--- src/rtl/mult_pkg.sv ---
// rtl/mult_pkg.sv - shared types and sizing helpers for the shift-add multiplier
package mult_pkg;

   typedef enum logic {IDLE, BUSY} mult_state_t;

   // The iteration counter must be able to hold the value n itself.
   function automatic int cnt_width(input int n);
      return $clog2(n + 1);
   endfunction

endpackage

--- src/rtl/mult_sequencer.sv ---
// rtl/mult_sequencer.sv - control FSM and iteration counter for the shift-add multiplier
module mult_sequencer
   import mult_pkg::*;
#(
   parameter int n = 8
) (
   input  logic clock,
   input  logic reset,
   input  logic start,
   output logic load,
   output logic add_shift,
   output logic ready
);

   localparam int cw = cnt_width(n);

   mult_state_t state;
   mult_state_t next_state;
   logic [cw-1:0] count;

   // State register; reset returns to IDLE and abandons any operation in flight.
   always_ff @(posedge clock) begin
      if (reset) begin
         state <= IDLE;
      end else begin
         state <= next_state;
      end
   end

   // Iteration counter: loaded with n on accept, one step consumed per BUSY edge.
   always_ff @(posedge clock) begin
      if (reset) begin
         count <= '0;
      end else if (load) begin
         count <= cw'(n);
      end else if (add_shift) begin
         count <= count - cw'(1);
      end
   end

   // Next-state and control decode; start is only looked at while idle.
   always_comb begin
      next_state = state;
      load       = 1'b0;
      add_shift  = 1'b0;
      ready      = 1'b0;
      case (state)
         IDLE: begin
            ready = 1'b1;
            if (start) begin
               load       = 1'b1;
               next_state = BUSY;
            end
         end
         BUSY: begin
            add_shift = 1'b1;
            if (count == cw'(1)) begin
               next_state = IDLE;
            end
         end
      endcase
   end

endmodule

--- src/rtl/shift_add_multiplier.sv ---
// rtl/shift_add_multiplier.sv - sequential unsigned shift-and-add multiplier, one step per clock
module shift_add_multiplier
   import mult_pkg::*;
#(
   parameter int n = 8
) (
   input  logic           clock,
   input  logic           reset,
   input  logic           start,
   input  logic [n-1:0]   M,
   input  logic [n-1:0]   Qin,
   output logic           ready,
   output logic [2*n-1:0] AQ
);

   logic         load;
   logic         add_shift;
   logic [n-1:0] m_reg;
   logic [n-1:0] a;
   logic [n-1:0] q;
   logic         c;
   logic [n:0]   sum;

   mult_sequencer #(.n(n)) u_seq (
      .clock     (clock),
      .reset     (reset),
      .start     (start),
      .load      (load),
      .add_shift (add_shift),
      .ready     (ready)
   );

   // Conditional partial-product add; the (n+1)-bit sum keeps the carry-out.
   always_comb begin
      sum = {c, a} + (q[0] ? {1'b0, m_reg} : '0);
   end

   // Datapath: load operands on accept, then add-and-shift right with carry entering A's MSB.
   always_ff @(posedge clock) begin
      if (reset) begin
         m_reg <= '0;
         c     <= 1'b0;
         a     <= '0;
         q     <= '0;
      end else if (load) begin
         m_reg <= M;
         c     <= 1'b0;
         a     <= '0;
         q     <= Qin;
      end else if (add_shift) begin
         c     <= 1'b0;
         a     <= sum[n:1];
         q     <= {sum[0], q[n-1:1]};
      end
   end

   assign AQ = {a, q};

endmodule

--- config.mk ---
export PLATFORM = ihp-sg13g2
export DESIGN_NAME = shift_add_multiplier
export DESIGN_NICKNAME = d
export VERILOG_FILES = /design/src/rtl/mult_pkg.sv /design/src/rtl/mult_sequencer.sv /design/src/rtl/shift_add_multiplier.sv
export SDC_FILE = /design/constraint.sdc
export NUM_CORES = 1
export LEC_CHECK = 0
export ABC_AREA = 0
export ABC_CLOCK_PERIOD_IN_PS = 1600
export BUFFER_PORTS_ARGS = -buffer_cell sg13g2_buf_2
export CAP_MARGIN = 20
export CORE_MARGIN = 20
export CORE_UTILIZATION = 40
export DETAILED_ROUTE_END_ITERATION = 6
export PLACE_DENSITY = 0.71
export SYNTH_ARGS = -nofsm -noshare
export SYNTH_HDL_FRONTEND = slang
export SYNTH_SLANG_ARGS = --single-unit
--- constraint.sdc ---
create_clock -name clock -period 1.6 [get_ports clock]
set_input_delay 0.32 -clock clock [delete_from_list [all_inputs] [get_ports clock]]
set_output_delay 0.32 -clock clock [all_outputs]
set_load 0.01 [all_outputs]
==> results.py, run 1 <==
metrics = {
    "status": {
        "run_status": "finished, final reports clean",
    },
    "sta": {
        "hold_violations": 0,
        "finalCritPeriodShare_pct": 83.76,
        "max_frequency_mhz": 746.2,
        "relSlewSlack_pct": 89.23,
        "final-max-slew-violation-count": 0,
        "setup_viol": 0,
        "rsz_0062_raised_after_global_routing": "no",
        "fanout_violations": 0,
        "holdWs_ns": 0.2482,
        "period_minus_slack_ns": 1.340,
        "timing_worst_slew_pin_value_ns": 0.2701,
        "fin_worst_skew_ns": 0.004790,
        "setup_tns_ns": 0,
    },
    "setup_path": {
        "rr_startpoint": "q[0]$_SDFFE_PP0P_",
        "cp.required_ns": 1.68,
        "crit_path_end": "a[5]$_SDFFE_PP0P_",
        "rr_worst_depth": 8,
        "timing.rr.end": "a[5]$_SDFFE_PP0P_",
        "worstPathMaxFanout": 8,
        "crit_path_frequent_cell": "sg13g2_a21oi_1",
        "cp-start-kind": "flop",
        "crit_start": "q[0]$_SDFFE_PP0P_",
        "worst_ep_arrival_time_ns": 1.42,
        "register_to_register_path_setup_slack_ns": 0.26,
        "critical_path_cell_sequence": "buf_1 > a21oi_1 > a21oi_1 > nor2b_2 > and2_2 > or3_1 > nand3_1 > a221oi_1",
        "setup.worst_path.end_class": "flop",
        "cpPeakStageDelay_ns": 0.24,
        "crit_path_top_delay_cell": "sg13g2_dfrbpq_1",
        "worst-setup-path-type": "reg -> reg",
    },
    "routing": {
        "drt-total-wl_mm": 6.694,
        "routed-wl-metal3_mm": 3.075,
        "dr.max_layer_used": "Metal4",
        "metal2_wire_length_mm": 3.441,
        "final_antenna_net_count": 0,
        "drc": 0,
        "route.metal4.wl_microns": 176,
        "first_pass_iters": 4,
        "drt-wirelength-per-cell_microns": 21.32,
        "drt_iter0_markers": 107,
        "via_count": 1771,
        "vias_per_cell": 5.640,
    },
    "synth": {
        "yosys-top-cells-count": "sg13g2_nand2_1, sg13g2_a21oi_1, sg13g2_dfrbpq_1",
        "yosysTopAreaCell": "sg13g2_dfrbpq_1",
        "yosysWarnings": 1,
        "synth_cell_types": 35,
        "yosys_register_bits": 29,
        "yosysTopAreaCellShare_pct": 41.39,
        "post-synth-top-count-cell": "sg13g2_nand2_1",
        "postSynthCellCount": 239,
        "syn_area_per_cell_sq_um": 14.36,
        "ys_dominant_reg_cell": "sg13g2_dfrbpq_1",
        "yosys-top-cells-area": "sg13g2_dfrbpq_1, sg13g2_nand2_1, sg13g2_a21oi_1, sg13g2_xnor2_1, sg13g2_nor2_1",
        "netlist_area_sq_mm": 0.003433,
        "synth_seq_area_share_pct": 41.39,
    },
    "cells_and_area": {
        "synthToLayoutAreaGrowth_pct": 18.02,
        "fill_cells": 499,
        "n_antenna_cell": 0,
        "final_util_pct": 50.57,
        "final_layout_size_suffix_gt1_share_pct": 15.92,
        "post_layout_nonfiller_instances": 314,
        "register_area_sq_mm": 0.001421,
        "multi_input_area_sq_mm": 0.001793,
        "final_cell_area_sq_mm": 0.004052,
        "final_layout_net_count": 332,
    },
    "clocking": {
        "cts_tree": "done",
        "cts.root.buffer_cell": "sg13g2_buf_4",
        "htree_levels": 3,
        "post-cts-setup-buffers": 0,
        "cts.path.max_buffers": 2,
        "cts.reportedPaths.clkPinSlew_ns": 0.04,
        "total_clock_buffers_created_by_cts": 9,
        "ctsHoldBuffers": 0,
        "cts-resized-gates": 0,
        "cts_sinks": 29,
        "insertion_delay_ns": 0.22,
    },
    "global_route": {
        "first_global_vias": 1751,
        "grt_max_degree": 9,
        "grtUsageTotal_pct": 5.493,
        "globalRouteOverflowTotal": 0,
        "wire_length_of_the_first_global_routing_pass_mm": 10.59,
        "initial_antenna_violation_count": 0,
    },
    "power": {
        "worst_case_vdd_ir_drop_uv": 7044,
        "cellLeakagePower_uw": 0.2594,
        "power.density_mw_per_mm2": 395.7,
        "share_comb_of_total_power_pct": 10.0,
        "p_clk_share_pct": 24.5,
        "internal_power_component_uw": 1305,
        "total_switching_power_uw": 298.2,
        "p_sw_share_pct": 18.61,
        "pwr-share-seq_pct": 65.6,
    },
    "placement": {
        "finalWeightedCongestion": 0.5532,
        "place_inst": 302,
        "dpl_cell_area_sq_mm": 0.003905,
        "port_buffers": 35,
        "dp_hpwl_mm": 5.291,
    },
    "floorplanning": {
        "die_area_sq_mm": 0.01759,
        "tapCellCount": 0,
        "placeableCoreArea_sq_mm": 0.008012,
        "starting_density_pct": 42.84,
        "ios": 36,
        "die_y_microns": 132.6,
        "dieWidth_microns": 132.6,
        "placementRows": 23,
    },
    "hold_path": {
        "hp-class": "in -> reg",
    },
    "job": {
        "max_cap_violations": 0,
    },
}
-- routing by layer --
| metal | global-route usage [%] | vias to the layer above |
|---|---|---|
| Metal3 | 9.012 | 32 |
| Metal2 | 13.50 | 786 |
| Metal1 | - | 953 |
| Metal4 | 0 | 0 |
| Metal5 | 0 | - |
-- placed cells by master (no fill, tap or decap), types with 2 or more instances in the layout --
cell / Yosys / final
sg13g2_nand4_1: 3 / 3
sg13g2_a21o_1: 4 / 4
sg13g2_nor4_1: 2 / 2
sg13g2_tiehi: 1 / 29
sg13g2_a221oi_1: 4 / 4
sg13g2_nand3b_1: 3 / 3
sg13g2_a21oi_1: 29 / 29
sg13g2_nand2_1: 45 / 45
sg13g2_and3_1: 2 / 2
sg13g2_mux2_1: 7 / 7
sg13g2_nor3_1: 7 / 7
sg13g2_inv_1: 6 / 9
sg13g2_buf_2: 5 / 35
sg13g2_nand3_1: 11 / 11
sg13g2_xnor2_1: 11 / 11
sg13g2_a22oi_1: 2 / 2
sg13g2_and2_1: 3 / 3
sg13g2_nand2b_1: 3 / 3
sg13g2_dfrbpq_1: 29 / 29
sg13g2_buf_4: 1 / 9
sg13g2_o21ai_1: 14 / 14
sg13g2_xor2_1: 2 / 2
sg13g2_nor2_1: 20 / 20
sg13g2_nor2b_1: 4 / 4
sg13g2_buf_1: 10 / 18
-- area by class of cell --
type                    instances  share of cell area (%)
repair buffers                 53                   11.06
flip-flops and latches         29                   35.07
clock buffers                   9                   3.224
tie cells                      29                   5.195
inverters                       6                  0.8061
clock inverters                 3                  0.4030
multi-input cells             185                   44.25
-- power groups by stage --
stage               Sequential, uW  Combinational [uW]  Clock (uW)
floorplan                     1050                 111           0
global placement              1060                 156           0
detailed placement            1060                 160           0
CTS                           1050                 160         407
global route                  1050                 179         438
finish                        1050                 160         392
-- worst min path at each step --
| stage | startpoint | to | cells past startpoint |
|---|---|---|---|
| 6_report | reset | a[7]$_SDFFE_PP0P_ | 2 |
| 5_1_grt | reset | a[7]$_SDFFE_PP0P_ | 2 |
| 4_1_cts | reset | a[7]$_SDFFE_PP0P_ | 2 |
| 3_5_place_dp | m_reg[5]$_SDFFE_PP0P_ | m_reg[5]$_SDFFE_PP0P_ | 2 |
| 3_3_place_gp | m_reg[5]$_SDFFE_PP0P_ | m_reg[5]$_SDFFE_PP0P_ | 2 |
| 2_1_floorplan | m_reg[5]$_SDFFE_PP0P_ | m_reg[5]$_SDFFE_PP0P_ | 2 |
-- logic make-up after synthesis --
family                 share of synthesized area, %
AO/OA/AOI/OAI                                 15.59
XOR/XNOR                                      5.497
other                                        0.2114
flip-flops                                    41.39
buffers and inverters                         6.184
multiplexers                                  3.700
AND/OR/NAND/NOR                               27.43
-- per-stage QoR --
step	power, uW	setup WS (ns)
floorplan	1165	0.4447
global placement	1216	0.3461
detailed placement	1221	0.2994
CTS	1618	0.2865
global route	1670	0.1551
finish	1603	0.2599
-- critical path: cells and delay by family, from the launching register on --
family	cells	cell delay [ns]
simple gates	4	0.46
buf+inv	1	0.15
compound gates	3	0.35
flops	1	0.24
Power figures use the tool's default switching activity.
==> run 2, diff against run 1 <==
Settings changed: ABC_CLOCK_PERIOD_IN_PS 1600 to 1100, PLACE_DENSITY 0.71 to 0.74.
Clock period 1.6 ns to 1.1 ns, I/O delays scaled along.
==> run 2 against run 1 <==
The flow now finishes with violations (negative setup slack); clock power up 44%; first-iteration DRC count down 7.5%; worst setup slack worse by 0.29 ns; clock-buffer cell count unchanged; sequential power up 45%; via count up 3.4%; power up 47%; largest cell class unchanged.
==> results.py, run 2 (synthesized netlist as in run 1, its figures left out) <==
metrics = {
    "status": {
        "run_status": "finished with violations",
        "violations": "negative setup slack",
    },
    "clocking": {
        "htree_levels": 3,
        "cts.reportedPaths.clkPinSlew_ns": 0.04,
        "cts.root.buffer_cell": "sg13g2_buf_4",
        "cts_sinks": 29,
        "cts_tree": "done",
        "insertion_delay_ns": 0.22,
        "total_clock_buffers_created_by_cts": 9,
        "ctsHoldBuffers": 0,
        "cts.path.max_buffers": 2,
    },
    "cells_and_area": {
        "final_common_cell": "sg13g2_nand2_1",
        "layout.cells.most_common_list": "sg13g2_nand2_1, sg13g2_buf_1, sg13g2_buf_2, sg13g2_tiehi, sg13g2_a21oi_1",
        "synthToLayoutAreaGrowth_pct": 24.95,
        "n_antenna_cell": 0,
        "final_layout_net_count": 360,
        "final_layout_size_suffix_gt1_share_pct": 17.84,
    },
    "floorplanning": {
        "die_area_sq_mm": 0.01759,
        "tapCellCount": 0,
        "die_y_microns": 132.6,
        "ios": 36,
        "dieWidth_microns": 132.6,
        "placementRows": 23,
        "starting_density_pct": 42.84,
        "placeableCoreArea_sq_mm": 0.008012,
    },
    "routing": {
        "final_antenna_net_count": 0,
        "drt-wirelength-per-cell_microns": 19.97,
        "routed-wl-metal3_mm": 2.979,
        "via_count": 1832,
        "vias_per_cell": 5.357,
        "route.metal4.wl_microns": 169,
        "first_pass_iters": 4,
        "drt_iter0_markers": 99,
        "drc": 0,
        "drt-total-wl_mm": 6.830,
        "metal2_wire_length_mm": 3.681,
    },
    "power": {
        "worst_case_vdd_ir_drop_uv": 4270,
        "cellLeakagePower_uw": 0.2463,
        "power.density_mw_per_mm2": 547.7,
        "power.total_uw": 2349,
    },
    "sta": {
        "finalCritPeriodShare_pct": 102.5,
        "final-max-slew-violation-count": 0,
        "timing_worst_slew_pin_value_ns": 0.2324,
        "rsz_0062_raised_after_global_routing": "yes",
        "period_minus_slack_ns": 1.128,
        "relSlewSlack_pct": 90.73,
        "fin_worst_skew_ns": 0.003270,
        "max_frequency_mhz": 886.9,
        "hold_violations": 0,
        "fanout_violations": 0,
        "setup_viol": 3,
        "setup_tns_ns": -0.06737,
        "post_route_worst_setup_slack_ns": -0.02758,
    },
    "setup_path": {
        "cp.required_ns": 1.17,
        "worstPathMaxFanout": 4,
        "setup.worst_path.end_class": "flop",
        "rr_worst_depth": 7,
        "cpPeakStageDelay_ns": 0.20,
        "cp-start-kind": "flop",
        "worst-setup-path-type": "reg -> reg",
        "register_to_register_path_setup_slack_ns": -0.03,
        "rr_startpoint": "a[1]$_SDFFE_PP0P_",
        "worst_ep_arrival_time_ns": 1.20,
        "critical_path_cell_sequence": "a22oi_1 > o21ai_1 > a21o_2 > and2_2 > or3_1 > nand3_1 > a221oi_1",
        "crit_path_top_delay_cell": "sg13g2_dfrbpq_2",
        "timing.rr.end": "a[5]$_SDFFE_PP0P_",
    },
    "hold_path": {
        "hold-path-endpoint": "m_reg[6]$_SDFFE_PP0P_",
        "worst_hold_depth": 2,
        "hp-class": "in -> reg",
        "worstHoldStart": "reset",
    },
    "global_route": {
        "grtUsageTotal_pct": 5.476,
        "globalRouteOverflowTotal": 0,
        "first_global_vias": 1772,
        "wire_length_of_the_first_global_routing_pass_mm": 10.64,
        "grt_max_degree": 9,
        "initial_antenna_violation_count": 0,
    },
    "placement": {
        "finalWeightedCongestion": 0.5428,
        "port_buffers": 35,
        "place_worst_setup_slack_ns": -0.07379,
        "dp_hpwl_mm": 5.301,
    },
    "job": {
        "max_cap_violations": 0,
    },
}
==> run 2: final cells by class <==
| class | instances | area (sq um) |
|---|---|---|
| Timing Repair Buffer | 81 | 673.1 |
| Fill cell | 487 | 3723 |
| Sequential cell | 29 | 1428 |
| Multi-Input combinational cell | 185 | 1798 |
| Clock inverter | 3 | 16.33 |
| Inverter | 6 | 32.66 |
| Clock buffer | 9 | 130.6 |
| Tie cell | 29 | 210.5 |
==> run 2: power by group <==
group,switching [uW],internal (uW),total (uW)
clock network,259,306,566
registers,30.7,1490,1520
logic,144,115,259
==> run 2: worst max path at each step <==
stage                               start                end  cells past startpoint
global route            a[1]$_SDFFE_PP0P_  a[1]$_SDFFE_PP0P_                      9
floorplan               a[1]$_SDFFE_PP0P_  a[5]$_SDFFE_PP0P_                      8
global placement    m_reg[1]$_SDFFE_PP0P_  a[5]$_SDFFE_PP0P_                      7
finish                  a[1]$_SDFFE_PP0P_  a[5]$_SDFFE_PP0P_                      7
CTS                 m_reg[1]$_SDFFE_PP0P_  a[5]$_SDFFE_PP0P_                      7
detailed placement  m_reg[1]$_SDFFE_PP0P_  a[5]$_SDFFE_PP0P_                      7
==> run 2: per-layer routing <==
layer	vias up	global-route usage [%]	share of wire, %
Metal1	1014	-	-
Metal2	785	14.04	54
Metal3	33	8.548	44
Metal5	-	0	0
Metal4	0	0	2.5
==> run 2: per-stage QoR <==
step	hold slack [ns]	util [%]	std cells	area, sq um
6_report	0.1659	53.53	342	4289
5_1_grt	0.1457	53.53	342	4289
4_1_cts	0.1505	52.94	338	4242
3_5_place_dp	0.2978	50.75	323	4066
3_3_place_gp	0.2890	50.75	323	4066
2_1_floorplan	0.2766	-	267	3638
==> run 2: critical path: cells and delay by family, from the launching register on <==
family,cells,cell delay (ns)
AOI/OAI and AO/OA,4,0.51
DFF,1,0.20
and+or+nand+nor,3,0.27
==> run 2: repair_timing <==
item,CTS,global route
resized for setup,4,4
endpoints found under the hold margin,0,0
pin swaps,5,4
setup buffers,3,4
endpoints found under the setup margin,5,8
==> run 3, diff against run 2 <==
Settings changed: SKIP_CTS_REPAIR_TIMING set to 1.
==> run 3 against run 2 <==
The flow still finishes with violations (negative setup slack); maximum frequency is 1.6% lower; first-iteration DRC count is 8.1% lower; clock skew hardly changed; core utilization is 0.23 points lower.
==> results.py, run 3 (synthesized netlist as in run 1, its figures left out) <==
metrics = {
    "routing": {
        "vias_per_cell": 5.417,
        "drt-total-wl_mm": 6.786,
        "dr.max_layer_used": "Metal4",
        "first_pass_iters": 4,
        "drc": 0,
        "via_count": 1831,
        "final_antenna_net_count": 0,
        "drt-wirelength-per-cell_microns": 20.08,
        "metal2_wire_length_mm": 3.639,
        "route.metal4.wl_microns": 184,
        "routed-wl-metal3_mm": 2.962,
        "drt_iter0_markers": 91,
    },
    "job": {
        "max_cap_violations": 0,
    },
    "sta": {
        "setup_viol": 6,
        "relSlewSlack_pct": 90.67,
        "finalCritPeriodShare_pct": 104.2,
        "fin_worst_skew_ns": 0.002990,
        "post_route_worst_setup_slack_ns": -0.04585,
        "timing_worst_slew_pin_value_ns": 0.2341,
        "rsz_0062_raised_after_global_routing": "yes",
        "fanout_violations": 0,
        "setup_tns_ns": -0.1489,
        "hold_violations": 0,
        "max_frequency_mhz": 872.7,
        "final-max-slew-violation-count": 0,
        "period_minus_slack_ns": 1.146,
    },
    "clocking": {
        "cts.root.buffer_cell": "sg13g2_buf_4",
        "cts_tree": "done",
        "cts.reportedPaths.clkPinSlew_ns": 0.04,
        "htree_levels": 3,
        "cts.path.max_buffers": 2,
        "insertion_delay_ns": 0.22,
        "cts_sinks": 29,
        "total_clock_buffers_created_by_cts": 9,
    },
    "power": {
        "cellLeakagePower_uw": 0.2469,
        "p_sw_share_pct": 18.49,
        "pwr-share-seq_pct": 64.9,
        "power.density_mw_per_mm2": 550.0,
        "p_clk_share_pct": 24.1,
        "share_comb_of_total_power_pct": 11.0,
        "total_switching_power_uw": 434.4,
        "internal_power_component_uw": 1915,
        "worst_case_vdd_ir_drop_uv": 4264,
    },
    "cells_and_area": {
        "register_area_sq_mm": 0.001430,
        "n_antenna_cell": 0,
        "final_cell_area_sq_mm": 0.004271,
        "fill_cells": 489,
        "multi_input_area_sq_mm": 0.001805,
        "final_layout_net_count": 356,
        "final_util_pct": 53.31,
        "synthToLayoutAreaGrowth_pct": 24.42,
        "final_layout_size_suffix_gt1_share_pct": 19.23,
        "layout.cells.most_common_list": "sg13g2_nand2_1, sg13g2_buf_2, sg13g2_buf_1, sg13g2_tiehi, sg13g2_a21oi_1",
        "final_common_cell": "sg13g2_nand2_1",
    },
    "setup_path": {
        "timing.rr.end": "a[5]$_SDFFE_PP0P_",
        "worst-setup-path-type": "reg -> reg",
        "rr_worst_depth": 7,
        "critPathTopFamily": "compound AO/OA/AOI/OAI gates",
        "crit_path_top_delay_cell": "sg13g2_dfrbpq_2",
        "setup.worst_path.end_class": "flop",
        "cp-start-kind": "flop",
        "register_to_register_path_setup_slack_ns": -0.05,
        "critical_path_cell_sequence": "a22oi_1 > o21ai_1 > a21o_2 > and2_2 > or3_1 > nand3_1 > a221oi_1",
        "cp.required_ns": 1.18,
        "worst_ep_arrival_time_ns": 1.22,
        "worstPathMaxFanout": 4,
        "cpPeakStageDelay_ns": 0.20,
        "cp.buffers_inverters": 0,
        "rr_startpoint": "a[1]$_SDFFE_PP0P_",
    },
    "global_route": {
        "first_global_vias": 1753,
        "globalRouteOverflowTotal": 0,
        "grtUsageTotal_pct": 5.441,
        "wire_length_of_the_first_global_routing_pass_mm": 10.56,
        "initial_antenna_violation_count": 0,
        "grt_max_degree": 9,
    },
    "placement": {
        "dp_hpwl_mm": 5.301,
        "dpl_cell_area_sq_mm": 0.004066,
        "port_buffers": 35,
        "finalWeightedCongestion": 0.5428,
    },
    "floorplanning": {
        "starting_density_pct": 42.84,
        "ios": 36,
        "placeableCoreArea_sq_mm": 0.008012,
        "die_y_microns": 132.6,
        "tapCellCount": 0,
        "dieWidth_microns": 132.6,
        "placementRows": 23,
        "die_area_sq_mm": 0.01759,
    },
    "hold_path": {
        "hp-class": "in -> reg",
        "worst_hold_depth": 2,
        "worstHoldStart": "reset",
        "hold-path-endpoint": "m_reg[6]$_SDFFE_PP0P_",
    },
    "status": {
        "run_status": "finished with violations",
        "violations": "negative setup slack",
    },
}
run 3: cell count changes in the layout (fill, tap and decap cells not counted):
cell / delta
sg13g2_nor2_2: +2
sg13g2_dfrbpq_2: +1
sg13g2_buf_2: +1
sg13g2_buf_1: -5
sg13g2_dfrbpq_1: -1
sg13g2_nor2_1: -2
run 3: metrics by stage:
stage                     setup WS (ns)  instances  total power (uW)  hold slack, ns
final                          -0.04585        338              2349          0.1649
after global routing            -0.1436        338              2447          0.1457
after global placement        0.0004052        323              1783          0.2890
after detailed placement       -0.07379        323              1788          0.2978
after CTS                      -0.09150        335              2358          0.1505
after floorplan                -0.02529        267              1695          0.2766
run 3: final cells by class:
class | count | share of cell area (%)
Tie cell | 29 | 4.928
Clock inverter | 3 | 0.3823
Sequential cell | 29 | 33.47
Inverter | 6 | 0.7647
Multi-Input combinational cell | 185 | 42.27
Timing Repair Buffer | 77 | 15.12
Clock buffer | 9 | 3.059
run 3: worst max-delay path by stage:
stage / start / to / slack, ns / depth (start not counted)
5_1_grt: a[1]$_SDFFE_PP0P_ / a[1]$_SDFFE_PP0P_ / -0.14 / 9
2_1_floorplan: a[1]$_SDFFE_PP0P_ / a[5]$_SDFFE_PP0P_ / -0.03 / 8
4_1_cts: m_reg[1]$_SDFFE_PP0P_ / a[5]$_SDFFE_PP0P_ / -0.09 / 7
3_5_place_dp: m_reg[1]$_SDFFE_PP0P_ / a[5]$_SDFFE_PP0P_ / -0.07 / 7
6_report: a[1]$_SDFFE_PP0P_ / a[5]$_SDFFE_PP0P_ / -0.05 / 7
3_3_place_gp: m_reg[1]$_SDFFE_PP0P_ / a[5]$_SDFFE_PP0P_ / 0.0004 / 7
run 3: metal layers:
metal	up-vias	GRT usage, %
Metal1	1004	-
Metal2	785	13.88
Metal5	-	0
Metal3	42	8.548
Metal4	0	0
run 3: power groups by stage:
stage	combinational [uW]	clock [uW]	sequential (uW)
finish	258	566	1530
global placement	248	0	1540
CTS	251	584	1520
global route	287	631	1530
detailed placement	250	0	1540
floorplan	161	0	1530
run 3: worst reg2reg max path, delay by kind of cell, from the launching register on:
| kind | cells | stage delay [ns] |
|---|---|---|
| flops | 1 | 0.20 |
| compound gates | 4 | 0.54 |
| simple gates | 3 | 0.27 |
